This run uses the IHP SG13G2 PDK with a modified .lib file. The gates' delay, capacitance and power values were changed, so the results differ from those of the original IHP SG13G2. The other PDK files (.lef, .gds, wire RC) are unchanged.

--- src/rtl/nn_layer_sequencer.sv ---
// nn_layer_sequencer
// Multi-layer, fully-connected inference core built around one signed MAC.
// A weight RAM holds LAYER_DEPTH layers of LAYER_SIZE x LAYER_SIZE weights.
// The core streams in one input vector and runs every layer back to back.
// Two activation buffers are used in ping-pong fashion. The core then
// streams out the final layer vector.
//
// Ports:
//   clk, rst                    clock, synchronous active-high reset
//   w_we/w_layer/w_row/w_col    weight write port. Accepted only in IDLE.
//   w_data                      Out-of-range indices are dropped.
//   start                       single-cycle run request, sampled in IDLE only
//   busy                        high from start acceptance to last output handshake
//   x_valid/x_ready/x_data      input vector stream, element 0 first
//   y_valid/y_ready/y_data      output vector stream, element 0 first
//   y_last                      marks the final output element
//   done                        one-cycle pulse after the last output handshake
//   state_dbg                   current FSM state, for observation only
//
// Handshake: an element moves on a rising edge where valid and ready are both 1.
// The source holds valid and data stable until that edge.
// A ready signal never depends combinationally on valid.
//
// Build option: define NN_RELU_EN to clamp negative write-back values to 0.
module nn_layer_sequencer #(
  parameter int LAYER_SIZE  = 3,
  parameter int LAYER_DEPTH = 2,
  parameter int BIT_SIZE    = 8,
  parameter int FRAC_BITS   = 0,
  localparam int LW = (LAYER_DEPTH > 1) ? $clog2(LAYER_DEPTH) : 1,
  localparam int NW = (LAYER_SIZE > 1) ? $clog2(LAYER_SIZE) : 1
) (
  input  logic                clk,
  input  logic                rst,
  input  logic                w_we,
  input  logic [LW-1:0]       w_layer,
  input  logic [NW-1:0]       w_row,
  input  logic [NW-1:0]       w_col,
  input  logic [BIT_SIZE-1:0] w_data,
  input  logic                start,
  output logic                busy,
  input  logic                x_valid,
  output logic                x_ready,
  input  logic [BIT_SIZE-1:0] x_data,
  output logic                y_valid,
  input  logic                y_ready,
  output logic [BIT_SIZE-1:0] y_data,
  output logic                y_last,
  output logic                done,
  output logic [2:0]          state_dbg
);
  localparam int PW    = 2 * BIT_SIZE;
  localparam int AW    = 2 * BIT_SIZE + $clog2(LAYER_SIZE) + 1;
  localparam int WORDS = LAYER_DEPTH * LAYER_SIZE * LAYER_SIZE;
  localparam int AD    = (WORDS > 1) ? $clog2(WORDS) : 1;
  localparam logic [NW-1:0] N_LAST = NW'(LAYER_SIZE - 1);
  localparam logic [LW-1:0] L_LAST = LW'(LAYER_DEPTH - 1);
  localparam logic signed [AW-1:0] SAT_MAX = {{(AW-BIT_SIZE+1){1'b0}}, {(BIT_SIZE-1){1'b1}}};
  localparam logic signed [AW-1:0] SAT_MIN = {{(AW-BIT_SIZE+1){1'b1}}, {(BIT_SIZE-1){1'b0}}};

  typedef enum logic [2:0] {S_IDLE, S_LOAD, S_MAC, S_WB, S_OUT, S_DONE} state_t;

  state_t                state_q, state_d;
  logic                  busy_q, busy_d, x_ready_q, x_ready_d;
  logic                  y_valid_q, y_valid_d, y_last_q, y_last_d, done_q, done_d;
  logic [BIT_SIZE-1:0]   y_data_q, y_data_d;
  logic [LW-1:0]         l_q, l_d;
  logic [NW-1:0]         j_q, j_d, i_q, i_d, k_q, k_d, k_nxt;
  logic                  sel_q, sel_d;   // selects which buffer feeds the MAC
  logic signed [AW-1:0]  acc_q, acc_d, acc_sh;
  logic [BIT_SIZE-1:0]   act_q [2][LAYER_SIZE];
  logic [BIT_SIZE-1:0]   act_d [2][LAYER_SIZE];

  // Weight RAM: no reset, so weights survive a reset that aborts a run.
  logic [BIT_SIZE-1:0]   w_mem [WORDS];
  logic                  w_ok;
  logic [AD-1:0]         w_waddr, w_raddr;
  logic [BIT_SIZE-1:0]   w_rd;

  assign w_ok    = w_we && (state_q == S_IDLE) && (int'(w_layer) < LAYER_DEPTH) &&
                   (int'(w_row) < LAYER_SIZE) && (int'(w_col) < LAYER_SIZE);
  assign w_waddr = AD'(int'(w_layer) * LAYER_SIZE * LAYER_SIZE + int'(w_row) * LAYER_SIZE + int'(w_col));
  assign w_raddr = AD'(int'(l_q) * LAYER_SIZE * LAYER_SIZE + int'(j_q) * LAYER_SIZE + int'(i_q));
  assign w_rd    = w_mem[w_raddr];

  always_ff @(posedge clk) begin
    if (w_ok) w_mem[w_waddr] <= w_data;
  end

  // MAC datapath
  logic signed [PW-1:0]       prod;
  logic signed [AW-1:0]       prod_ext;
  logic [BIT_SIZE-1:0]        wb_val;

  assign prod     = $signed(w_rd) * $signed(act_q[sel_q][i_q]);
  assign prod_ext = {{(AW-PW){prod[PW-1]}}, prod};
  assign acc_sh   = acc_q >>> FRAC_BITS;
  assign k_nxt    = k_q + 1'b1;

  always_comb begin
    if (acc_sh > SAT_MAX)      wb_val = SAT_MAX[BIT_SIZE-1:0];
    else if (acc_sh < SAT_MIN) wb_val = SAT_MIN[BIT_SIZE-1:0];
    else                       wb_val = acc_sh[BIT_SIZE-1:0];
`ifdef NN_RELU_EN
    if (wb_val[BIT_SIZE-1]) wb_val = '0;
`else
`endif
  end

  always_comb begin
    state_d   = state_q;
    busy_d    = busy_q;
    x_ready_d = x_ready_q;
    y_valid_d = y_valid_q;
    y_last_d  = y_last_q;
    y_data_d  = y_data_q;
    done_d    = 1'b0;
    l_d       = l_q;
    j_d       = j_q;
    i_d       = i_q;
    k_d       = k_q;
    sel_d     = sel_q;
    acc_d     = acc_q;
    act_d     = act_q;
    unique case (state_q)
      S_IDLE: begin
        if (start) begin
          state_d   = S_LOAD;
          busy_d    = 1'b1;
          x_ready_d = 1'b1;
          i_d       = '0;
          sel_d     = 1'b0;
        end
      end
      S_LOAD: begin
        if (x_valid) begin
          act_d[sel_q][i_q] = x_data;
          if (i_q == N_LAST) begin
            state_d   = S_MAC;
            x_ready_d = 1'b0;
            i_d       = '0;
            j_d       = '0;
            l_d       = '0;
          end else begin
            i_d = i_q + 1'b1;
          end
        end
      end
      S_MAC: begin
        // i=0 restarts the accumulation for a new output node
        acc_d = ((i_q == '0) ? '0 : acc_q) + prod_ext;
        if (i_q == N_LAST) begin
          state_d = S_WB;
          i_d     = '0;
        end else begin
          i_d = i_q + 1'b1;
        end
      end
      S_WB: begin
        act_d[~sel_q][j_q] = wb_val;
        if (j_q != N_LAST) begin
          j_d     = j_q + 1'b1;
          state_d = S_MAC;
        end else if (l_q != L_LAST) begin
          l_d     = l_q + 1'b1;
          j_d     = '0;
          sel_d   = ~sel_q;
          state_d = S_MAC;
        end else begin
          // Element 0 was written by an earlier write-back, so it can be
          // registered now without a bypass from wb_val.
          state_d   = S_OUT;
          y_valid_d = 1'b1;
          y_data_d  = act_q[~sel_q][0];
          y_last_d  = 1'b0;
          k_d       = '0;
        end
      end
      S_OUT: begin
        if (y_ready) begin
          if (k_q == N_LAST) begin
            state_d   = S_DONE;
            y_valid_d = 1'b0;
            y_last_d  = 1'b0;
            y_data_d  = '0;
            busy_d    = 1'b0;
            done_d    = 1'b1;
          end else begin
            k_d      = k_nxt;
            y_data_d = act_q[~sel_q][k_nxt];
            y_last_d = (k_nxt == N_LAST);
          end
        end
      end
      S_DONE:  state_d = S_IDLE;
      default: state_d = S_IDLE;
    endcase
  end

  always_ff @(posedge clk) begin
    if (rst) begin
      state_q   <= S_IDLE;
      busy_q    <= 1'b0;
      x_ready_q <= 1'b0;
      y_valid_q <= 1'b0;
      y_last_q  <= 1'b0;
      y_data_q  <= '0;
      done_q    <= 1'b0;
      l_q       <= '0;
      j_q       <= '0;
      i_q       <= '0;
      k_q       <= '0;
      sel_q     <= 1'b0;
      acc_q     <= '0;
      for (int b = 0; b < 2; b++)
        for (int n = 0; n < LAYER_SIZE; n++)
          act_q[b][n] <= '0;
    end else begin
      state_q   <= state_d;
      busy_q    <= busy_d;
      x_ready_q <= x_ready_d;
      y_valid_q <= y_valid_d;
      y_last_q  <= y_last_d;
      y_data_q  <= y_data_d;
      done_q    <= done_d;
      l_q       <= l_d;
      j_q       <= j_d;
      i_q       <= i_d;
      k_q       <= k_d;
      sel_q     <= sel_d;
      acc_q     <= acc_d;
      act_q     <= act_d;
    end
  end

  assign busy      = busy_q;
  assign x_ready   = x_ready_q;
  assign y_valid   = y_valid_q;
  assign y_last    = y_last_q;
  assign y_data    = y_data_q;
  assign done      = done_q;
  assign state_dbg = state_q;
endmodule

--- config.mk ---
export PLATFORM = ihp-sg13g2
export DESIGN_NAME = nn_layer_sequencer
export DESIGN_NICKNAME = d
export VERILOG_FILES = /design/src/rtl/nn_layer_sequencer.sv
export SDC_FILE = /design/constraint.sdc
export NUM_CORES = 1
export LEC_CHECK = 0
export BUFFER_PORTS_ARGS = -buffer_cell sg13g2_buf_2
export CAP_MARGIN = 15
export CELL_PAD_IN_SITES_DETAIL_PLACEMENT = 0
export CELL_PAD_IN_SITES_GLOBAL_PLACEMENT = 1
export CORE_MARGIN = 20
export CORE_UTILIZATION = 35
export DETAILED_ROUTE_END_ITERATION = 6
export HOLD_SLACK_MARGIN = 0.12
export LIB_FILES = /design/modified/sg13g2_stdcell_typ_1p20V_25C.lib
export PLACE_DENSITY_LB_ADDON = 0.1
export SYNTH_ARGS = -nofsm -noshare
export SYNTH_HDL_FRONTEND = slang
export SYNTH_SLANG_ARGS = --single-unit
--- constraint.sdc ---
create_clock -name clk -period 7.5 [get_ports clk]
set_input_delay 0.75 -clock clk [delete_from_list [all_inputs] [get_ports clk]]
set_output_delay 0.75 -clock clk [all_outputs]
set_load 0.02 [all_outputs]
--- ihp-sg13g2_excerpts/config.mk ---
# Some lines of ihp-sg13g2/config.mk
# A value set with ?= is a default, which the design's own settings replace.
export DONT_USE_CELLS += \
sg13g2_lgcp_1 \
sg13g2_sighold \
sg13g2_slgcp_1 \
sg13g2_dfrbp_2
export MIN_ROUTING_LAYER    ?= Metal2
export MAX_ROUTING_LAYER    ?= Metal5
--- ihp-sg13g2_excerpts/tech.lef ---
# Some lines of ihp-sg13g2/lef/sg13g2_tech.lef
LAYER Metal1
  TYPE ROUTING ;
  DIRECTION HORIZONTAL ;
  PITCH 0.42 ;
  WIDTH 0.16 ;
END Metal1
LAYER Metal2
  TYPE ROUTING ;
  DIRECTION VERTICAL ;
  PITCH 0.48 ;
  WIDTH 0.20 ;
END Metal2
LAYER Metal3
  TYPE ROUTING ;
  DIRECTION HORIZONTAL ;
  PITCH 0.42 ;
  WIDTH 0.20 ;
END Metal3
LAYER Metal4
  TYPE ROUTING ;
  DIRECTION VERTICAL ;
  PITCH 0.48 ;
  WIDTH 0.20 ;
END Metal4
LAYER Metal5
  TYPE ROUTING ;
  DIRECTION HORIZONTAL ;
  PITCH 0.42 ;
  WIDTH 0.20 ;
END Metal5
# Some lines of ihp-sg13g2/lef/sg13g2_stdcell.lef
SITE CoreSite
  CLASS CORE ;
  SIZE 0.48 BY 3.78 ;
END CoreSite
--- ihp-sg13g2_excerpts/setRC.tcl ---
# Some lines of ihp-sg13g2/setRC.tcl
# kohm/um and pF/um, for estimates until the routed wires are extracted.
set_layer_rc -layer Metal2 -resistance 2.53519E-03 -capacitance 1.69121E-04
set_layer_rc -layer Metal3 -resistance 1.54329E-03 -capacitance 1.82832E-04
set_layer_rc -layer Metal4 -resistance 6.31424E-04 -capacitance 1.66454E-04
set_layer_rc -layer Metal5 -resistance 6.84051E-04 -capacitance 8.57431E-05
set_wire_rc -signal -resistance 2.07259E-03 -capacitance 1.73072E-04
set_wire_rc -clock -resistance 2.48603E-03 -capacitance 1.44812E-04
--- ihp-sg13g2_excerpts/modified/cells.lib ---
/* modified .lib (not the original values) */
/* An excerpt, not the whole library; the values are the modified ones that the flow read. Cells:
   for some kinds of gate, the type with the most instances after synthesis (run 1). Some cells of
   the worst setup path after layout (run 1) are included. Delay tables are given for some arcs of
   that path, cut to the rows and columns near its slews and loads. Where several tables fit an
   arc's edges, the slowest sets its delay; tables that set no delay on this path are left out.
   Further tables are examples, with their first few index points only. Other cells, attributes and
   tables are omitted. */
/* /design/modified/sg13g2_stdcell_typ_1p20V_25C.lib (modified) */
library (sg13g2_stdcell_typ_1p20V_25C) {
  delay_model : table_lookup;
  capacitive_load_unit (1,pf);
  leakage_power_unit : "1pW";
  time_unit : "1ns";
  voltage_unit : "1V";
  nom_voltage : 1.2;
  power_lut_template (POWER_7x7ds1) {
    variable_1 : input_transition_time;
    variable_2 : total_output_net_capacitance;
  }
  lu_table_template (TIMING_DELAY_7x7ds1) {
    variable_1 : input_net_transition;
    variable_2 : total_output_net_capacitance;
  }
  power_lut_template (passive_POWER_7x1ds1) {
    variable_1 : input_transition_time;
  }
  cell (sg13g2_a21o_2) {
    area : 14.5152;
    pin (X) {
      direction : "output";
      function : "((A1*A2)+B1)";
      timing () {
        related_pin : "A2";
        timing_sense : positive_unate;
        timing_type : combinational;
        when : "!B1";
        cell_rise (TIMING_DELAY_7x7ds1) {
          index_1 ("0.0186, 0.0966, 0.174");
          index_2 ("0.001, 0.0468");
          values ( \
            "0.0729605, 0.135607", \
            "0.100566, 0.163698", \
            "0.121275, 0.185541" \
          );
        }
      }
    }
    pin (A1) {
      direction : "input";
      capacitance : 0.00394227;
    }
    pin (A2) {
      direction : "input";
      capacitance : 0.00393364;
    }
    pin (B1) {
      direction : "input";
      capacitance : 0.003738;
    }
  }
  cell (sg13g2_a21oi_1) {
    area : 9.072;
    cell_leakage_power : 44.646;
    pin (Y) {
      direction : "output";
      function : "!((A1*A2)+B1)";
    }
    pin (A1) {
      direction : "input";
      capacitance : 0.00409893;
    }
    pin (A2) {
      direction : "input";
      capacitance : 0.00414731;
    }
    pin (B1) {
      direction : "input";
      capacitance : 0.00391447;
    }
  }
  cell (sg13g2_and2_1) {
    area : 9.072;
    cell_leakage_power : 79.8138;
    pin (X) {
      direction : "output";
      function : "(A*B)";
      timing () {
        related_pin : "B";
        timing_sense : positive_unate;
        timing_type : combinational;
        cell_rise (TIMING_DELAY_7x7ds1) {
          index_1 ("0.0186, 0.0966");
          index_2 ("0.001, 0.0234, 0.039");
          values ( \
            "0.0432273, 0.0852213, 0.111811", \
            "0.062087, 0.104563, 0.131187" \
          );
        }
      }
    }
    pin (A) {
      direction : "input";
      capacitance : 0.00272054;
    }
    pin (B) {
      direction : "input";
      capacitance : 0.00271365;
    }
  }
  cell (sg13g2_buf_1) {
    area : 7.2576;
    cell_leakage_power : 39.7141;
    pin (X) {
      direction : "output";
      function : "A";
      timing () {
        related_pin : "A";
        timing_sense : positive_unate;
        timing_type : combinational;
        cell_rise (TIMING_DELAY_7x7ds1) {
          index_1 ("0.0966, 0.174, 0.3294, 0.6408");
          index_2 ("0.039, 0.0648, 0.108");
          values ( \
            "0.100295, 0.137639, 0.200212", \
            "0.111458, 0.148865, 0.211355", \
            "0.128017, 0.165254, 0.227671", \
            "0.151901, 0.189091, 0.251276" \
          );
        }
      }
      internal_power () {
        related_pin : "A";
        rise_power (POWER_7x7ds1) {
          index_1 ("0.0186, 0.0966");
          index_2 ("0.001, 0.0234, 0.039");
          values ( \
            "0.00451439, 0.00483829, 0.00482997", \
            "0.00430001, 0.0045655, 0.00462617" \
          );
        }
      }
    }
    pin (A) {
      direction : "input";
      capacitance : 0.0026708;
    }
  }
  cell (sg13g2_dfrbpq_1) {
    area : 48.9888;
    cell_leakage_power : 199.101;
    pin (Q) {
      direction : "output";
      function : "IQ";
      timing () {
        related_pin : "CLK";
        timing_sense : non_unate;
        timing_type : rising_edge;
        cell_rise (TIMING_DELAY_7x7ds1) {
          index_1 ("0.0186, 0.0966");
          index_2 ("0.001, 0.0234, 0.039");
          values ( \
            "0.0797191, 0.112994, 0.135085", \
            "0.0988803, 0.132448, 0.154598" \
          );
        }
      }
    }
    pin (CLK) {
      direction : "input";
      capacitance : 0.00318513;
      internal_power () {
        rise_power (passive_POWER_7x1ds1) {
          index_1 ("0.0186, 0.0966, 0.174");
          values ( \
            "0.00983165, 0.00948784, 0.00951134" \
          );
        }
      }
    }
    pin (D) {
      direction : "input";
      capacitance : 0.00163256;
    }
    pin (RESET_B) {
      direction : "input";
      capacitance : 0.00584966;
    }
    ff (IQ,IQN) {
      clear : "RESET_B'";
      clocked_on : "CLK";
      next_state : "D";
    }
  }
  cell (sg13g2_inv_1) {
    area : 5.4432;
    cell_leakage_power : 35.2818;
    pin (Y) {
      direction : "output";
      function : "!(A)";
      timing () {
        related_pin : "A";
        timing_sense : negative_unate;
        timing_type : combinational;
        cell_rise (TIMING_DELAY_7x7ds1) {
          index_1 ("0.0186, 0.0966, 0.174");
          index_2 ("0.001, 0.0234, 0.039");
          values ( \
            "0.0195365, 0.0806521, 0.12173", \
            "0.0378417, 0.12101, 0.163725", \
            "0.0469863, 0.152978, 0.200675" \
          );
        }
      }
    }
    pin (A) {
      direction : "input";
      capacitance : 0.00352696;
    }
  }
  cell (sg13g2_mux2_1) {
    area : 18.144;
    cell_leakage_power : 184.754;
    pin (X) {
      direction : "output";
      function : "(!S*A0)+(S*A1)";
      internal_power () {
        related_pin : "S";
        rise_power (POWER_7x7ds1) {
          index_1 ("0.0186, 0.0966");
          index_2 ("0.001, 0.0234, 0.039");
          values ( \
            "0.00925831, 0.00964652, 0.00967457", \
            "0.00916514, 0.00953366, 0.00959323" \
          );
        }
      }
    }
    pin (A0) {
      direction : "input";
      capacitance : 0.0035591;
    }
    pin (A1) {
      direction : "input";
      capacitance : 0.0036923;
    }
    pin (S) {
      direction : "input";
      capacitance : 0.0064644;
    }
  }
  cell (sg13g2_mux4_1) {
    area : 38.1024;
    pin (X) {
      direction : "output";
      function : "(A0*(!S0*!S1))+(A1*(S0*!S1))+(A2*(!S0*S1))+(A3*(S0*S1))";
      timing () {
        related_pin : "A2";
        timing_sense : positive_unate;
        timing_type : combinational;
        cell_fall (TIMING_DELAY_7x7ds1) {
          index_1 ("0.0186, 0.0966, 0.174");
          index_2 ("0.0234, 0.039");
          values ( \
            "0.250933, 0.290518", \
            "0.282889, 0.322916", \
            "0.308401, 0.348543" \
          );
        }
      }
    }
    pin (A0) {
      direction : "input";
      capacitance : 0.00356147;
    }
    pin (A1) {
      direction : "input";
      capacitance : 0.00353247;
    }
    pin (A2) {
      direction : "input";
      capacitance : 0.00355974;
    }
    pin (A3) {
      direction : "input";
      capacitance : 0.0036388;
    }
    pin (S0) {
      direction : "input";
      capacitance : 0.0105584;
    }
    pin (S1) {
      direction : "input";
      capacitance : 0.0064231;
    }
  }
  cell (sg13g2_nand2_1) {
    area : 7.2576;
    cell_leakage_power : 46.31;
    pin (Y) {
      direction : "output";
      function : "!(A*B)";
      timing () {
        related_pin : "B";
        timing_sense : negative_unate;
        timing_type : combinational;
        cell_rise (TIMING_DELAY_7x7ds1) {
          index_1 ("0.0966, 0.174, 0.3294");
          index_2 ("0.0234, 0.039");
          values ( \
            "0.0720754, 0.096127", \
            "0.090774, 0.117425", \
            "0.12007, 0.153362" \
          );
        }
      }
    }
    pin (A) {
      direction : "input";
      capacitance : 0.00380943;
    }
    pin (B) {
      direction : "input";
      capacitance : 0.00393112;
    }
  }
  cell (sg13g2_nor2_1) {
    area : 7.2576;
    cell_leakage_power : 32.3402;
    pin (Y) {
      direction : "output";
      function : "!(A+B)";
    }
    pin (A) {
      direction : "input";
      capacitance : 0.00304068;
    }
    pin (B) {
      direction : "input";
      capacitance : 0.00291906;
    }
  }
  cell (sg13g2_nor4_2) {
    area : 21.7728;
    pin (Y) {
      direction : "output";
      function : "!(A+B+C+D)";
      timing () {
        related_pin : "C";
        timing_sense : negative_unate;
        timing_type : combinational;
        cell_rise (TIMING_DELAY_7x7ds1) {
          index_1 ("0.0186, 0.0966, 0.174, 0.3294");
          index_2 ("0.001, 0.0468");
          values ( \
            "0.0631278, 0.252889", \
            "0.0794639, 0.270914", \
            "0.0904452, 0.287673", \
            "0.106196, 0.32163" \
          );
        }
      }
    }
    pin (A) {
      direction : "input";
      capacitance : 0.00575888;
    }
    pin (B) {
      direction : "input";
      capacitance : 0.00571716;
    }
    pin (C) {
      direction : "input";
      capacitance : 0.00567206;
    }
    pin (D) {
      direction : "input";
      capacitance : 0.00553397;
    }
  }
  cell (sg13g2_o21ai_1) {
    area : 9.072;
    cell_leakage_power : 44.324;
    pin (Y) {
      direction : "output";
      function : "!((A1+A2)*B1)";
      timing () {
        related_pin : "B1";
        timing_sense : negative_unate;
        timing_type : combinational;
        when : "(!A1 * A2)";
        cell_fall (TIMING_DELAY_7x7ds1) {
          index_1 ("0.0186, 0.0966");
          index_2 ("0.001, 0.0234");
          values ( \
            "0.0180142, 0.0739984", \
            "0.030278, 0.0972939" \
          );
        }
      }
    }
    pin (A1) {
      direction : "input";
      capacitance : 0.0032704;
    }
    pin (A2) {
      direction : "input";
      capacitance : 0.00324038;
    }
    pin (B1) {
      direction : "input";
      capacitance : 0.00311334;
    }
  }
  cell (sg13g2_or2_1) {
    area : 9.072;
    cell_leakage_power : 63.1923;
    pin (X) {
      direction : "output";
      function : "(A+B)";
    }
    pin (A) {
      direction : "input";
      capacitance : 0.00249344;
    }
    pin (B) {
      direction : "input";
      capacitance : 0.00232009;
    }
  }
  cell (sg13g2_or4_1) {
    area : 14.5152;
    pin (X) {
      direction : "output";
      function : "(A+B+C+D)";
      timing () {
        related_pin : "A";
        timing_sense : positive_unate;
        timing_type : combinational;
        cell_fall (TIMING_DELAY_7x7ds1) {
          index_1 ("0.0186, 0.0966");
          index_2 ("0.0234, 0.039, 0.0648");
          values ( \
            "0.161242, 0.185469, 0.22221", \
            "0.176679, 0.20133, 0.23777" \
          );
        }
      }
    }
    pin (A) {
      direction : "input";
      capacitance : 0.00261373;
    }
    pin (B) {
      direction : "input";
      capacitance : 0.00252212;
    }
    pin (C) {
      direction : "input";
      capacitance : 0.00248903;
    }
    pin (D) {
      direction : "input";
      capacitance : 0.00240611;
    }
  }
  cell (sg13g2_tiehi) {
    area : 7.2576;
    cell_leakage_power : 41.2269;
    pin (L_HI) {
      direction : "output";
      function : "1";
    }
  }
  cell (sg13g2_xnor2_1) {
    area : 14.5152;
    cell_leakage_power : 120.756;
    pin (Y) {
      direction : "output";
      function : "!(A^B)";
      timing () {
        related_pin : "B";
        timing_sense : non_unate;
        timing_type : combinational;
        cell_rise (TIMING_DELAY_7x7ds1) {
          index_1 ("0.0186, 0.0966, 0.174");
          index_2 ("0.001, 0.0234, 0.039, 0.0648, 0.108");
          values ( \
            "0.0344122, 0.131553, 0.19727, 0.305766, 0.487204", \
            "0.0550705, 0.157843, 0.223771, 0.332353, 0.514146", \
            "0.0680266, 0.182863, 0.249499, 0.358091, 0.53975" \
          );
        }
      }
    }
    pin (A) {
      direction : "input";
      capacitance : 0.00601532;
    }
    pin (B) {
      direction : "input";
      capacitance : 0.00544449;
    }
  }
}
(results with the modified .lib)
# [Word-level counts from Yosys, hierarchy flattened]
# Memories as Yosys holds them, arrays and structs flattened.
# Cells that the tools add are included.
[word_totals] register_bits=91 mem_bits_rw=144 in_bits=27 output_inout_bits=16 word_cells=183 n_memories=1
[classes] addsub=9 n_mul=7 order_cmp=13 n_eq_ne=19 n_mux=80 n_bitwise=8 n_reduce_logical=27
[memory_table] name="w_mem" depth=18 width=8 rd=1 rd_clocked_by_memory_dff=0 write_ports=1 line="75" text="logic [BIT_SIZE-1:0] w_mem [WORDS];"
[op_table] cell="$mux W24" count=8
[op_table] cell="$bwmux W48" count=2
[op_table] cell="$mux W8" count=12
[op_table] cell="$pmux W48 S2" count=1
[op_table] cell="$demux W24 S1" count=2
[op_table] cell="$mux W48" count=1
[op_table] cell="$bmux W8 S2" count=2
[op_table] cell="$demux W8 S2" count=2
[op_table] cell="$mux W3" count=8
[op_table] cell="$reduce_and A4 Y1" count=6
[op_table] cell="$mux W2" count=11
[op_table] cell="$ne A2 B2 Y1 const B" count=11
[op_table] cell="$add A19 B19 Y19" count=1
[op_table] cell="$gt A19 B8 Y1 const B" count=1
[op_table] cell="$lt A19 B8 Y1 const B" count=1
[op_table] cell="$mux W1" count=19
[op_table] cell="$mux W19" count=1
[op_table] cell="$mul A8 B8 Y16" count=1
[op_table] cell="$pmux W8 S2" count=1
[op_table] cell="$pmux W3 S5" count=1
[op_table] cell="$pmux W1 S2" count=6
[op_table] cell="$add A5 B2 Y5" count=2
[op_table] cell="$add A5 B4 Y5" count=2
[op_table] cell="$mul A3 B2 Y5 const B" count=2
[op_table] cell="other kinds (29)" count=59

# [Depth between registers and ports, before layout]
# Gate-level depths: netlist (run 1).
[logic_depth] word_depth=11 ltp_mapped=41 ltp_nobuf=26

# [Worst setup path before layout (run 1)]
# Ideal clock, no wire load.
[synth_path] path_type="register -> register" startpoint="register l_q" endpoint="register acc_q[15]" setup_time_ps=61 arrival_time_ps=3207 required_ps=7439 path_slack_ps=4232 stages_incl_launch_ff=32 n_path_buf=8 synth_period_minus_slack_ps=3268 path_cell_list="dfrbpq_1 > xnor2_1 > xnor2_1 > buf_4 > buf_16 > buf_8 > buf_4 > mux4_1 > a221oi_1 > buf_2 > a21oi_1 > a221oi_1 > xor2_1 > xnor2_1 > xor2_1 > xor2_1 > a221oi_1 > a21o_1 > buf_2 > o21ai_1 > a221oi_1 > a221oi_1 > nor4_2 > a21o_2 > a221oi_1 > or4_1 > buf_4 > a221oi_1 > buf_4 > mux4_1 > inv_1 > a21oi_2"
[synth_between] elab_chain_cells=7
[synth_lines] item="from (decl)" line="67" text="logic [LW-1:0] l_q, l_d;"
[synth_lines] item="from (signal assigned)" line="226" text="l_q <= l_d;"
[synth_lines] item="$mul A1 B2 Y3" line="83" text="assign w_raddr = AD'(int'(l_q) * LAYER_SIZE * LAYER_SIZE + int'(j_q) * LAYER_SIZE + int'(i_q));"
[synth_lines] item="$mul A3 B2 Y5" line="83"
[synth_lines] item="$add A5 B4 Y5" line="83"
[synth_lines] item="$add A5 B2 Y5" line="83"
[synth_lines] item="$mem_v2 Z18 W8"
[synth_lines] item="$mul A8 B8 Y16" line="95" text="assign prod = $signed(w_rd) * $signed(act_q[sel_q][i_q]);"
[synth_lines] item="$add A19 B19 Y19" line="151" text="acc_d = ((i_q == '0) ? '0 : acc_q) + prod_ext;"
[synth_lines] item="to (signal assigned)" line="214" text="acc_q <= '0;"
[synth_lines] item="to (signal assigned)" line="231" text="acc_q <= acc_d;"
[synth_lines] item="to (decl)" line="70" text="logic signed [AW-1:0] acc_q, acc_d, acc_sh;"
# Every way passes these cells.
# A chain may end at the register's enable or synchronous reset.

# [Worst setup path in the final report (run 1)]
[layout_path] startpoint="register j_q[0]" endpoint="register acc_q[15]"
[layout_between] elab_chain_cells=6
[layout_lines] item="from (decl)" line="68" text="logic [NW-1:0] j_q, j_d, i_q, i_d, k_q, k_d, k_nxt;"
[layout_lines] item="from (signal assigned)" line="227" text="j_q <= j_d;"
[layout_lines] item="$mul A2 B2 Y4" line="83"
[layout_lines] item="$add A5 B4 Y5" line="83"
[layout_lines] item="$add A5 B2 Y5" line="83"
[layout_lines] item="$mem_v2 Z18 W8"
[layout_lines] item="$mul A8 B8 Y16" line="95"
[layout_lines] item="$add A19 B19 Y19" line="151"
# Every way passes these cells.

# [Use of the excerpt's cells after synthesis (run 1)]
[synth_cell_usage] cell_type="dfrbpq_1" count=235 area_um2=11512.4
[synth_cell_usage] cell_type="buf_1" count=213 area_um2=1545.9
[synth_cell_usage] cell_type="nand2_1" count=200 area_um2=1451.5
[synth_cell_usage] cell_type="mux2_1" count=195 area_um2=3538.1
[synth_cell_usage] cell_type="nor2_1" count=175 area_um2=1270.1
[synth_cell_usage] cell_type="o21ai_1" count=161 area_um2=1460.6
[synth_cell_usage] cell_type="a21oi_1" count=128 area_um2=1161.2
[synth_cell_usage] cell_type="xnor2_1" count=100 area_um2=1451.5
[synth_cell_usage] cell_type="and2_1" count=48 area_um2=435.5
[synth_cell_usage] cell_type="mux4_1" count=35 area_um2=1333.6
[synth_cell_usage] cell_type="inv_1" count=35 area_um2=190.5
[synth_cell_usage] cell_type="or2_1" count=22 area_um2=199.6
[synth_cell_usage] cell_type="or4_1" count=5 area_um2=72.6
[synth_cell_usage] cell_type="nor4_2" count=1 area_um2=21.8
[synth_cell_usage] cell_type="a21o_2" count=1 area_um2=14.5
[synth_cell_usage] cell_type="tiehi" count=1 area_um2=7.3
[synth_cell_usage] cell_type="types not in the excerpt (22)" count=526 area_um2=5974.3
[synth_cell_usage] cell_type="all cells" count=2081 area_um2=31640.8

# [Worst setup path after layout (run 1), arc by arc]
# Loads are pin plus wire capacitance. Wire resistance can move a delay away from a plain table lookup.
[layout_launch] path_type="register -> register" launch_clock_arrival_ns=0.1386
[layout_arcs] cell_type="dfrbpq_1" arc="CLK to Q" edges="rise to rise" wire_delay_in_ns=0.0000 in_slew_ns=0.0136 load_cap_pF=0.0304 cell_delay_ns=0.1216 out_arrival_ns=0.2602
[layout_arcs] cell_type="xnor2_1" arc="B to Y" edges="rise to rise" wire_delay_in_ns=0.0002 in_slew_ns=0.0658 load_cap_pF=0.0226 cell_delay_ns=0.1436 out_arrival_ns=0.4040
[layout_arcs] cell_type="xnor2_1" arc="B to Y" edges="rise to rise" wire_delay_in_ns=0.0002 in_slew_ns=0.1535 load_cap_pF=0.0848 cell_delay_ns=0.4328 out_arrival_ns=0.8370
[layout_arcs] cell_type="buf_1" arc="A to X" edges="rise to rise" wire_delay_in_ns=0.0036 in_slew_ns=0.5182 load_cap_pF=0.0651 cell_delay_ns=0.1795 out_arrival_ns=1.0201
[layout_arcs] cell_type="buf_1" arc="A to X" edges="rise to rise" wire_delay_in_ns=0.0013 in_slew_ns=0.1405 load_cap_pF=0.0675 cell_delay_ns=0.1468 out_arrival_ns=1.1683
[layout_arcs] cell_type="buf_1" arc="A to X" edges="rise to rise" wire_delay_in_ns=0.0009 in_slew_ns=0.1449 load_cap_pF=0.0448 cell_delay_ns=0.1155 out_arrival_ns=1.2847
[layout_arcs] cell_type="mux2_1" arc="S to X" edges="rise to fall" wire_delay_in_ns=0.0004 in_slew_ns=0.0977 load_cap_pF=0.0063 cell_delay_ns=0.1880 out_arrival_ns=1.4731
[layout_arcs] cell_type="mux4_1" arc="A2 to X" edges="fall to fall" wire_delay_in_ns=0.0001 in_slew_ns=0.0430 load_cap_pF=0.0296 cell_delay_ns=0.2760 out_arrival_ns=1.7492
[layout_arcs] cell_type="nand2_1" arc="B to Y" edges="fall to rise" wire_delay_in_ns=0.0013 in_slew_ns=0.1289 load_cap_pF=0.0364 cell_delay_ns=0.1004 out_arrival_ns=1.8509
[layout_arcs] cell_type="and2_1" arc="B to X" edges="rise to rise" wire_delay_in_ns=0.0008 in_slew_ns=0.0961 load_cap_pF=0.0323 cell_delay_ns=0.1195 out_arrival_ns=1.9712
[layout_arcs] cell_type="nand3_1" arc="C to Y" edges="rise to fall" wire_delay_in_ns=0.0003 in_slew_ns=0.0860 load_cap_pF=0.0049 cell_delay_ns=0.0561 out_arrival_ns=2.0276
[layout_arcs] cell_type="a221oi_1" arc="B2 to Y" edges="fall to rise" wire_delay_in_ns=0.0000 in_slew_ns=0.0420 load_cap_pF=0.0078 cell_delay_ns=0.1428 out_arrival_ns=2.1704
[layout_arcs] cell_type="[5 not listed]"
[layout_arcs] cell_type="a21o_1" arc="A2 to X" edges="rise to rise" wire_delay_in_ns=0.0001 in_slew_ns=0.1544 load_cap_pF=0.0244 cell_delay_ns=0.1705 out_arrival_ns=3.0918
[layout_arcs] cell_type="o21ai_1" arc="B1 to Y" edges="rise to fall" wire_delay_in_ns=0.0003 in_slew_ns=0.0879 load_cap_pF=0.0097 cell_delay_ns=0.0545 out_arrival_ns=3.1466
[layout_arcs] cell_type="a221oi_1" arc="B1 to Y" edges="fall to rise" wire_delay_in_ns=0.0001 in_slew_ns=0.0470 load_cap_pF=0.0230 cell_delay_ns=0.2457 out_arrival_ns=3.3924
[layout_arcs] cell_type="a221oi_1" arc="A2 to Y" edges="rise to fall" wire_delay_in_ns=0.0003 in_slew_ns=0.2760 load_cap_pF=0.0101 cell_delay_ns=0.1514 out_arrival_ns=3.5442
[layout_arcs] cell_type="nor4_2" arc="C to Y" edges="fall to rise" wire_delay_in_ns=0.0001 in_slew_ns=0.1059 load_cap_pF=0.0140 cell_delay_ns=0.1353 out_arrival_ns=3.6796
[layout_arcs] cell_type="a21o_2" arc="A2 to X" edges="rise to rise" wire_delay_in_ns=0.0002 in_slew_ns=0.1220 load_cap_pF=0.0139 cell_delay_ns=0.1251 out_arrival_ns=3.8049
[layout_arcs] cell_type="a221oi_1" arc="A1 to Y" edges="rise to fall" wire_delay_in_ns=0.0002 in_slew_ns=0.0370 load_cap_pF=0.0053 cell_delay_ns=0.0644 out_arrival_ns=3.8694
[layout_arcs] cell_type="or4_1" arc="A to X" edges="fall to fall" wire_delay_in_ns=0.0001 in_slew_ns=0.0816 load_cap_pF=0.0298 cell_delay_ns=0.1833 out_arrival_ns=4.0528
[layout_arcs] cell_type="a221oi_1" arc="B2 to Y" edges="fall to rise" wire_delay_in_ns=0.0007 in_slew_ns=0.0724 load_cap_pF=0.0504 cell_delay_ns=0.4576 out_arrival_ns=4.5111
[layout_arcs] cell_type="mux4_1" arc="S0 to X" edges="rise to fall" wire_delay_in_ns=0.0012 in_slew_ns=0.5440 load_cap_pF=0.0037 cell_delay_ns=0.3448 out_arrival_ns=4.8571
[layout_arcs] cell_type="inv_1" arc="A to Y" edges="fall to rise" wire_delay_in_ns=0.0000 in_slew_ns=0.0517 load_cap_pF=0.0085 cell_delay_ns=0.0508 out_arrival_ns=4.9078
[layout_arcs] cell_type="a21oi_2" arc="A1 to Y" edges="rise to fall" wire_delay_in_ns=0.0000 in_slew_ns=0.0444 load_cap_pF=0.0020 cell_delay_ns=0.0385 out_arrival_ns=4.9464
[layout_path_end] arrival_time_ns=4.9464 required_ns=7.5788 path_slack_ns=2.6325

(results with the modified .lib)
==> impl_results.md, run 1 <==
- Final nets: 2307
- Final Hold Viols: 0
- Port-buffer cells: 42
- Gate Count Post-Synth: 2081
- H-tree depth: 3
- CTS max path bufs: 3
- Max Freq: 0.2054 GHz
- Die ar.: 0.1161 sq mm
- Final wirelength: 73.50 mm
- Synth warnings: 1
- CTS sink cnt: 235
- Cell taking the most area after synthesis: dfrbpq_1
- Vias in the first global route: 15.39k
- DR WL/cell: 32.22 um
- Post-route ant nets: 0
- Number of hold buffers added after cts: 0
- Post-CTS Resized: 0
- Chip Height: 340.7 um
- CP required: 7.58 ns
- Setup CP Type: reg -> reg
- Most frequent cells in the layout: dfrbpq_1 (235), tiehi (235), nand2_1 (200)
- Synth Flop Type: dfrbpq_1
- Synth Cell Area: 0.03164 sq mm
- Initial core utilization: 35.72%
- Final-report setup violation count: 0
- CTS tree: done
- Final Core Density: 38.92%
- Vias per cell: 6.455
- Slew margin rel.: 55.74%
- First-pass GRT wire length: 110.4 mm
- DR vias: 14.72k
- Synth area leaders: dfrbpq_1 (36%), mux2_1 (11%), buf_1 (4.9%)
- CP startpoint kind: flop
- Max-fanout violation count: 0
- Sequential fraction of the synthesis area: 36.38%
- Worst-Skew Late Latency: 0.14 ns
- DRC viols: 0
- Crit path time final: 4.868 ns
- Core ar.: 0.08859 sq mm
- Netlist cell types: 38
- Leak: 2.398 uW
- HP Class: reg -> reg
- Most used cell, CP: a221oi_1
- Crit end category: flop
- Max-Cap Viols: 0
- Postcts setup bufs: 0
- Area Overhead vs Synth: 8.962%
- Largest net degree at the start of global routing: 9
- Ant diodes: 0
- Ports: 43
- Avg Cell Area, Syn: 15.21 sq um
- 1st-iter DRT viols: 665
- Initial antenna violation count: 0
- Share of layout cells above drive strength 1: 4.691%
- Arr. time, crit path: 4.95 ns
- Peak VDD IR: 2.459 mV
- Clock transition at path regs: 0.01 ns
- GPL Wtd Cong: 0.4809
- Worst Clk Skew: 0.01076 ns
- DIE WIDTH: 340.7 um
- WHS: 0.1668 ns
- Sum Neg Setup Slack: 0 ns
- Top cell type's share of synthesized area: 36.38%
- Total grt overflow: 0
- Slew Viols, Final: 0
- Worst-path fanout max: 8
- Filler cells: 5681
- Buf+Inv Stages, Crit Path: 4
- Least-Margin Pin Slew: 1.110 ns
- Tapcells: 0
- GRT Overall Usage: 8.131%
- Slowest CP cell: a221oi_1
- Fin crit share: 64.90%
- Inserted Clock Buffers: 39
- Delay-heaviest family, CP: compound AO/OA/AOI/OAI gates
- Outcome: finished, final reports clean
- Placed wire-length estimate: 57.52 mm
- Drt first pass iters: 5
- Core Rows: 78
- RSZ-0062 raised after global routing: false
- Clock Root Buffer: buf_16
- PwrDens: 95.56 mW/mm^2
- Yosys reg bits: 235
- Worst path max stage delay: 0.46 ns
==> cell families after synthesis <==
group,count (synthesis),synth area share [%]
flip-flops,235,36.38
buffers and inverters,298,7.449
XOR/XNOR,127,5.826
AO/OA/AOI/OAI,492,16.16
other,1,0.02294
multiplexers,230,15.40
AND/OR/NAND/NOR,698,18.76
==> registers in the layout, summed over array words and instances, names as in the netlist, 2 cells and up <==
signal / cells
k_q: 2
state_dbg: 3
act_q: 48
w_mem: 144
y_data: 8
j_q: 2
i_q: 2
acc_q: 19
==> stage by stage <==
| step | power, uW | setup slack [ns] | cell area [sq um] | instances |
|---|---|---|---|---|
| 2_1_floorplan | 2112 | 4.232 | 33340 | 2315 |
| 3_3_place_gp | 2209 | 2.675 | 32610 | 2239 |
| 3_5_place_dp | 2213 | 2.579 | 32610 | 2239 |
| 4_1_cts | 3312 | 2.570 | 34480 | 2281 |
| 5_1_grt | 3413 | 2.181 | 34480 | 2281 |
| 6_report | 3295 | 2.632 | 34480 | 2281 |
==> power breakdown <==
part / total [uW] / internal, uW / switching, uW
registers: 1740 / 1690 / 57.7
clock network: 1090 / 633 / 450
logic: 464 / 201 / 263
total: 3290 / 2520 / 771
==> synthesized netlist by cell type (5+ instances only) <==
| master | count |
|---|---|
| buf_1 | 213 |
| nor2_1 | 175 |
| and2_1 | 48 |
| xnor2_1 | 100 |
| o21ai_1 | 161 |
| or2_1 | 22 |
| a21oi_1 | 128 |
| nor2b_1 | 50 |
| nand3b_1 | 9 |
| xor2_1 | 27 |
| buf_2 | 29 |
| buf_4 | 14 |
| or4_1 | 5 |
| dfrbpq_1 | 235 |
| nand4_1 | 21 |
| and4_1 | 8 |
| nand3_1 | 34 |
| a221oi_1 | 52 |
| nor3_2 | 5 |
| or3_1 | 5 |
| nand2_1 | 200 |
| nor3_1 | 48 |
| a21oi_2 | 11 |
| mux4_1 | 35 |
| inv_1 | 35 |
| nor4_1 | 15 |
| a21o_1 | 29 |
| nand2b_1 | 37 |
| mux2_1 | 195 |
| a22oi_1 | 110 |
| and3_1 | 12 |
==> cell type report <==
cell class | instances | area, sq um | share of cell area, %
Inverter | 37 | 205.0 | 0.5946
Tie cell | 235 | 1706 | 4.946
Timing Repair Buffer | 185 | 1419 | 4.115
Sequential cell | 235 | 11510 | 33.39
Clock buffer | 41 | 1860 | 5.394
Multi-Input combinational cell | 1547 | 17770 | 51.53
Clock inverter | 1 | 10.89 | 0.03157
==> layer usage <==
| metal | GRT usage (%) | vias to the layer above | part of all wire [%] | wire length, um |
|---|---|---|---|---|
| Metal1 | - | 7648 | - | - |
| Metal2 | 18.68 | 6863 | 50 | 36620 |
| Metal3 | 14.22 | 210 | 48 | 35360 |
| Metal4 | 0.02180 | 2 | 2.0 | 1499 |
| Metal5 | 0 | - | 0.029 | 21 |
==> worst register-to-register path, delay by kind of cell, from the launching register on <==
kind | cells | stage delay (ns)
XOR/XNOR | 6 | 1.14
flip-flops | 1 | 0.12
AO/OA/AOI/OAI | 10 | 1.63
AND/OR/NAND/NOR | 5 | 0.60
buffers and inverters | 4 | 0.50
multiplexers | 3 | 0.82
==> final timing paths <==
| kind | slack, ns | end | start | cells past startpoint |
|---|---|---|---|---|
| max | 2.63 | acc_q[15] | j_q[0] | 28 |
| min | 0.17 | y_last | y_last | 2 |
| max reg2reg | 2.63 | acc_q[15] | j_q[0] | 28 |
| min reg2reg | 0.17 | y_last | y_last | 2 |
No activity file was read; power rests on OpenSTA's default activity.
==> inputs of run 2 (changes only) <==
Clock period 7.5 ns to 4.9 ns, I/O delays scaled along.
(results with the modified .lib)
==> impl_results.md, run 2 (synthesis gave the netlist of run 1 again) <==
- DR WL/cell: 32.32 um
- CTS max path bufs: 3
- Slew Viols, Final: 0
- Largest registers: w_mem: 144 flops, act_q: 48 flops, acc_q: 19 flops
- Max-fanout violation count: 0
- HP Start: y_last
- Placed wire-length estimate: 57.90 mm
- Vias per cell: 6.457
- RSZ-0062 raised after global routing: false
- Number of hold buffers added after cts: 0
- Clock Root Buffer: buf_16
- Worst R2R Start: j_q[0]
- Core Rows: 78
- DRC viols: 0
- Setup CP Type: reg -> reg
- Share of layout cells above drive strength 1: 4.754%
- DIE WIDTH: 340.7 um
- Initial antenna violation count: 0
- Worst-path fanout max: 8
- Max Freq: 0.2321 GHz
- Arr. time, crit path: 4.38 ns
- Worst-Skew Late Latency: 0.14 ns
- Tapcells: 0
- Peak VDD IR: 3.425 mV
- PwrDens: 146.2 mW/mm^2
- Leak: 2.397 uW
- Inserted Clock Buffers: 39
- Largest net degree at the start of global routing: 9
- Fin crit share: 87.93%
- Ant diodes: 0
- Initial core utilization: 35.72%
- Most frequent cells in the layout: dfrbpq_1 (235), tiehi (235), nand2_1 (200)
- CP required: 4.97 ns
- Die ar.: 0.1161 sq mm
- Outcome: finished, final reports clean
- Final Hold Viols: 0
- Max-Cap Viols: 0
- CP startpoint kind: flop
- WHS: 0.1627 ns
- Area Overhead vs Synth: 9.248%
- Clock transition at path regs: 0.01 ns
- Slew margin rel.: 45.73%
- GPL Wtd Cong: 0.4789
- GRT Overall Usage: 8.243%
- Top reg by flops: w_mem
- Sum Neg Setup Slack: 0 ns
- CTS tree: done
- First-pass GRT wire length: 111.4 mm
- Post-CTS Resized: 0
- Vias in the first global route: 15.43k
- Postcts setup bufs: 0
- Least-Margin Pin Slew: 1.361 ns
- Worst setup startpoint: j_q[0]
- Crit path time final: 4.309 ns
- DR vias: 14.81k
- Drt first pass iters: 5
- Final-report setup violation count: 0
- HP Class: reg -> reg
- Core ar.: 0.08859 sq mm
- Worst Clk Skew: 0.005658 ns
- Post-route ant nets: 0
- H-tree depth: 3
- Total grt overflow: 0
- Crit end category: flop
- Final wirelength: 74.10 mm
- Ports: 43
- Final nets: 2319
- 1st-iter DRT viols: 725
- CTS sink cnt: 235
- Max reg flops: 144
- Port-buffer cells: 42
- Chip Height: 340.7 um
[run 2: metal layers]
layer,GRT usage [%],routed length [um],up-vias
Metal2,18.40,36360,6908
Metal5,0,34,-
Metal3,14.86,36450,210
Metal4,0,1261,5
Metal1,-,-,7683
[run 2: area by class of cell]
cell class | count | area [sq um]
tie | 235 | 1706
fill | 5657 | 54020
sequential | 235 | 11510
multi-input combinational | 1547 | 17770
timing repair buffer | 197 | 1510
clock inverter | 1 | 10.89
inverter | 37 | 205.0
clock buffer | 41 | 1860
[run 2: where the power goes]
| group | internal (uW) | switching (uW) | total (uW) |
|---|---|---|---|
| clock network | 970 | 701 | 1670 |
| registers | 2580 | 89.7 | 2670 |
| logic | 309 | 401 | 710 |
[run 2: worst paths after layout]
kind	endpoint	cells past startpoint	slack, ns
max	acc_q[18]	26	0.59
min reg2reg	y_last	2	0.16
min	y_last	2	0.16
max reg2reg	acc_q[18]	26	0.59
[run 2: worst max-delay path: stages (launching register included)]
cell      delay (ns)
dfrbpq_1        0.13
xnor2_1         0.15
xnor2_1         0.33
buf_2           0.14
mux4_1          0.27
a221oi_1        0.40
a21oi_2         0.13
xnor2_1         0.09
xnor2_1         0.16
xnor2_1         0.12
xnor2_1         0.13
xor2_1          0.16
xor2_1          0.12
a221oi_1        0.18
a21o_1          0.17
o21ai_1         0.06
a221oi_1        0.24
a221oi_1        0.15
nor4_2          0.13
a21o_2          0.13
a221oi_1        0.06
or4_1           0.17
o21ai_1         0.15
a21oi_1         0.09
a22oi_1         0.12
mux2_1          0.19
a21oi_1         0.05
[run 2: stage by stage]
stage | total power [uW] | area (sq um) | setup WS (ns) | cells | util (%)
4_1_cts | 5075 | 34570 | 0.5585 | 2293 | 39.02
3_5_place_dp | 3389 | 32700 | 0.5829 | 2251 | 36.91
3_3_place_gp | 3382 | 32700 | 0.6611 | 2251 | 36.91
2_1_floorplan | 3233 | 33340 | 1.632 | 2315 | -
5_1_grt | 5232 | 34570 | 0.2166 | 2293 | 39.02
6_report | 5054 | 34570 | 0.5912 | 2293 | 39.02
==> inputs of run 3 (changes only) <==
Settings changed: CELL_PAD_IN_SITES_DETAIL_PLACEMENT 0 to not set, CELL_PAD_IN_SITES_GLOBAL_PLACEMENT 1 to not set, PLACE_DENSITY_LB_ADDON 0.1 to not set.
(results with the modified .lib)
==> impl_results.md, run 3 (synthesis gave the netlist of run 1 again) <==
- Clock transition at path regs: 0.01 ns
- Post-DP Area: 0.03269 sq mm
- Outcome: finished, final reports clean
- DR vias: 15.28k
- 1st-iter DRT viols: 850
- Hold Crit Depth: 2
- DR WL/cell: 28.99 um
- Largest registers: w_mem: 144 flops, act_q: 48 flops, acc_q: 19 flops
- WL Metal2: 34.51 mm
- Initial antenna violation count: 0
- Clock Root Buffer: buf_16
- PwrDens: 145.0 mW/mm^2
- Max reg flops: 144
- CP required: 4.97 ns
- Core Rows: 78
- Worst-path fanout max: 8
- Inserted Clock Buffers: 39
- Setup CP Type: reg -> reg
- Register-to-register setup slack: 0.64 ns
- Final-report setup violation count: 0
- Fin crit share: 86.94%
- Crit end category: flop
- Crit path time final: 4.260 ns
- Area Overhead vs Synth: 9.225%
- Metal3 WL: 28.58 mm
- Vias in the first global route: 15.22k
- Metal4 WL post-DR: 3.279 mm
- Largest net degree at the start of global routing: 9
- HP Class: reg -> reg
- Design area: 0.03456 sq mm
- Tapcells: 0
- Peak VDD IR: 2.701 mV
- GRT Overall Usage: 7.290%
- Worst R2R Start: l_q
- Initial core utilization: 35.72%
- Slew margin rel.: 54.25%
- Port-buffer cells: 42
- Post-CTS Resized: 0
- CP startpoint kind: flop
- Final wirelength: 66.42 mm
- Max Freq: 0.2347 GHz
- Sum Neg Setup Slack: 0 ns
- Arr. time, crit path: 4.33 ns
- Postcts setup bufs: 0
- Worst Clk Skew: 0.003660 ns
- GPL Wtd Cong: 0.4852
- Ports: 43
- CTS max path bufs: 3
- Drt first pass iters: 4
- Max-fanout violation count: 0
- HP Start: y_last
- Placed wire-length estimate: 51.75 mm
- Share of layout cells above drive strength 1: 4.932%
- Core ar.: 0.08859 sq mm
- Chip Height: 340.7 um
- Ant diodes: 0
- Total grt overflow: 0
- RSZ-0062 raised after global routing: false
- Number of hold buffers added after cts: 0
- First-pass GRT wire length: 102.7 mm
- Die ar.: 0.1161 sq mm
- Final Hold Viols: 0
- Final nets: 2317
- Worst-Skew Late Latency: 0.13 ns
- Post-route ant nets: 0
- Least-Margin Pin Slew: 1.147 ns
- DRC viols: 0
- DIE WIDTH: 340.7 um
- CTS tree: done
- Reg-to-reg endpoint: acc_q[18]
- Max-Cap Viols: 0
- Leak: 2.412 uW
- Slew Viols, Final: 0
- CTS sink cnt: 235
- H-tree depth: 3
- Register-to-Register Path Depth: 27
- Worst Hold End: y_last
- Most frequent cells in the layout: dfrbpq_1 (235), tiehi (235), nand2_1 (200)
- Top reg by flops: w_mem
- Vias per cell: 6.668
[run 3: routing by layer]
metal	up-vias	track usage [%]	share of wire [%]
Metal1	7674	-	-
Metal2	7131	17.95	52
Metal3	464	11.42	43
Metal4	7	0.4904	4.9
Metal5	-	0	0.075
[run 3: worst max path at each step]
stage          from   endpoint  cells after the start
6_report        l_q  acc_q[18]                     27
5_1_grt         l_q  acc_q[18]                     30
4_1_cts         l_q  acc_q[15]                     27
3_5_place_dp    l_q  acc_q[15]                     27
3_3_place_gp    l_q  acc_q[15]                     27
2_1_floorplan   l_q  acc_q[15]                     31
[run 3: area by class of cell]
class                   count  area [sq um]
clock buffers              41          1860
clock inverters             1         10.89
multi-input cells        1547         17770
repair buffers            195          1502
flip-flops and latches    235         11510
inverters                  37         205.0
fillers                  5547         54030
tie cells                 235          1706
[run 3: critical path: stages, from the launching register on]
cell and delay [ns]:
dfrbpq_1 0.12, xnor2_1 0.15, xnor2_1 0.24, buf_1 0.15, buf_2 0.10, mux4_1 0.25, a221oi_1 0.37, and2_1 0.19
nor2_1 0.05, a221oi_1 0.15, xor2_1 0.13, xnor2_1 0.12, xor2_1 0.17, xor2_1 0.13, a221oi_1 0.17, a21o_1 0.18
o21ai_1 0.06, a221oi_1 0.24, a221oi_1 0.15, nor4_2 0.14, a21o_2 0.13, a221oi_1 0.06, or4_1 0.17, o21ai_1 0.16
a21oi_1 0.09, a22oi_1 0.11, mux2_1 0.18, a21oi_1 0.05
[run 3: metrics by stage]
step	hold slack (ns)	util (%)	power, uW	std cells	setup WS (ns)
global placement	0.1614	36.90	3352	2249	0.7266
detailed placement	0.1614	36.90	3373	2249	0.6606
floorplan	0.1548	-	3233	2315	1.632
finish	0.1635	39.01	5013	2291	0.6400
CTS	0.1633	39.01	5022	2291	0.6491
global route	0.1768	39.01	5173	2291	0.2757
[run 3: power breakdown]
group / internal, uW / switching (uW)
clock network: 969 / 668
registers: 2580 / 92.4
logic: 309 / 390
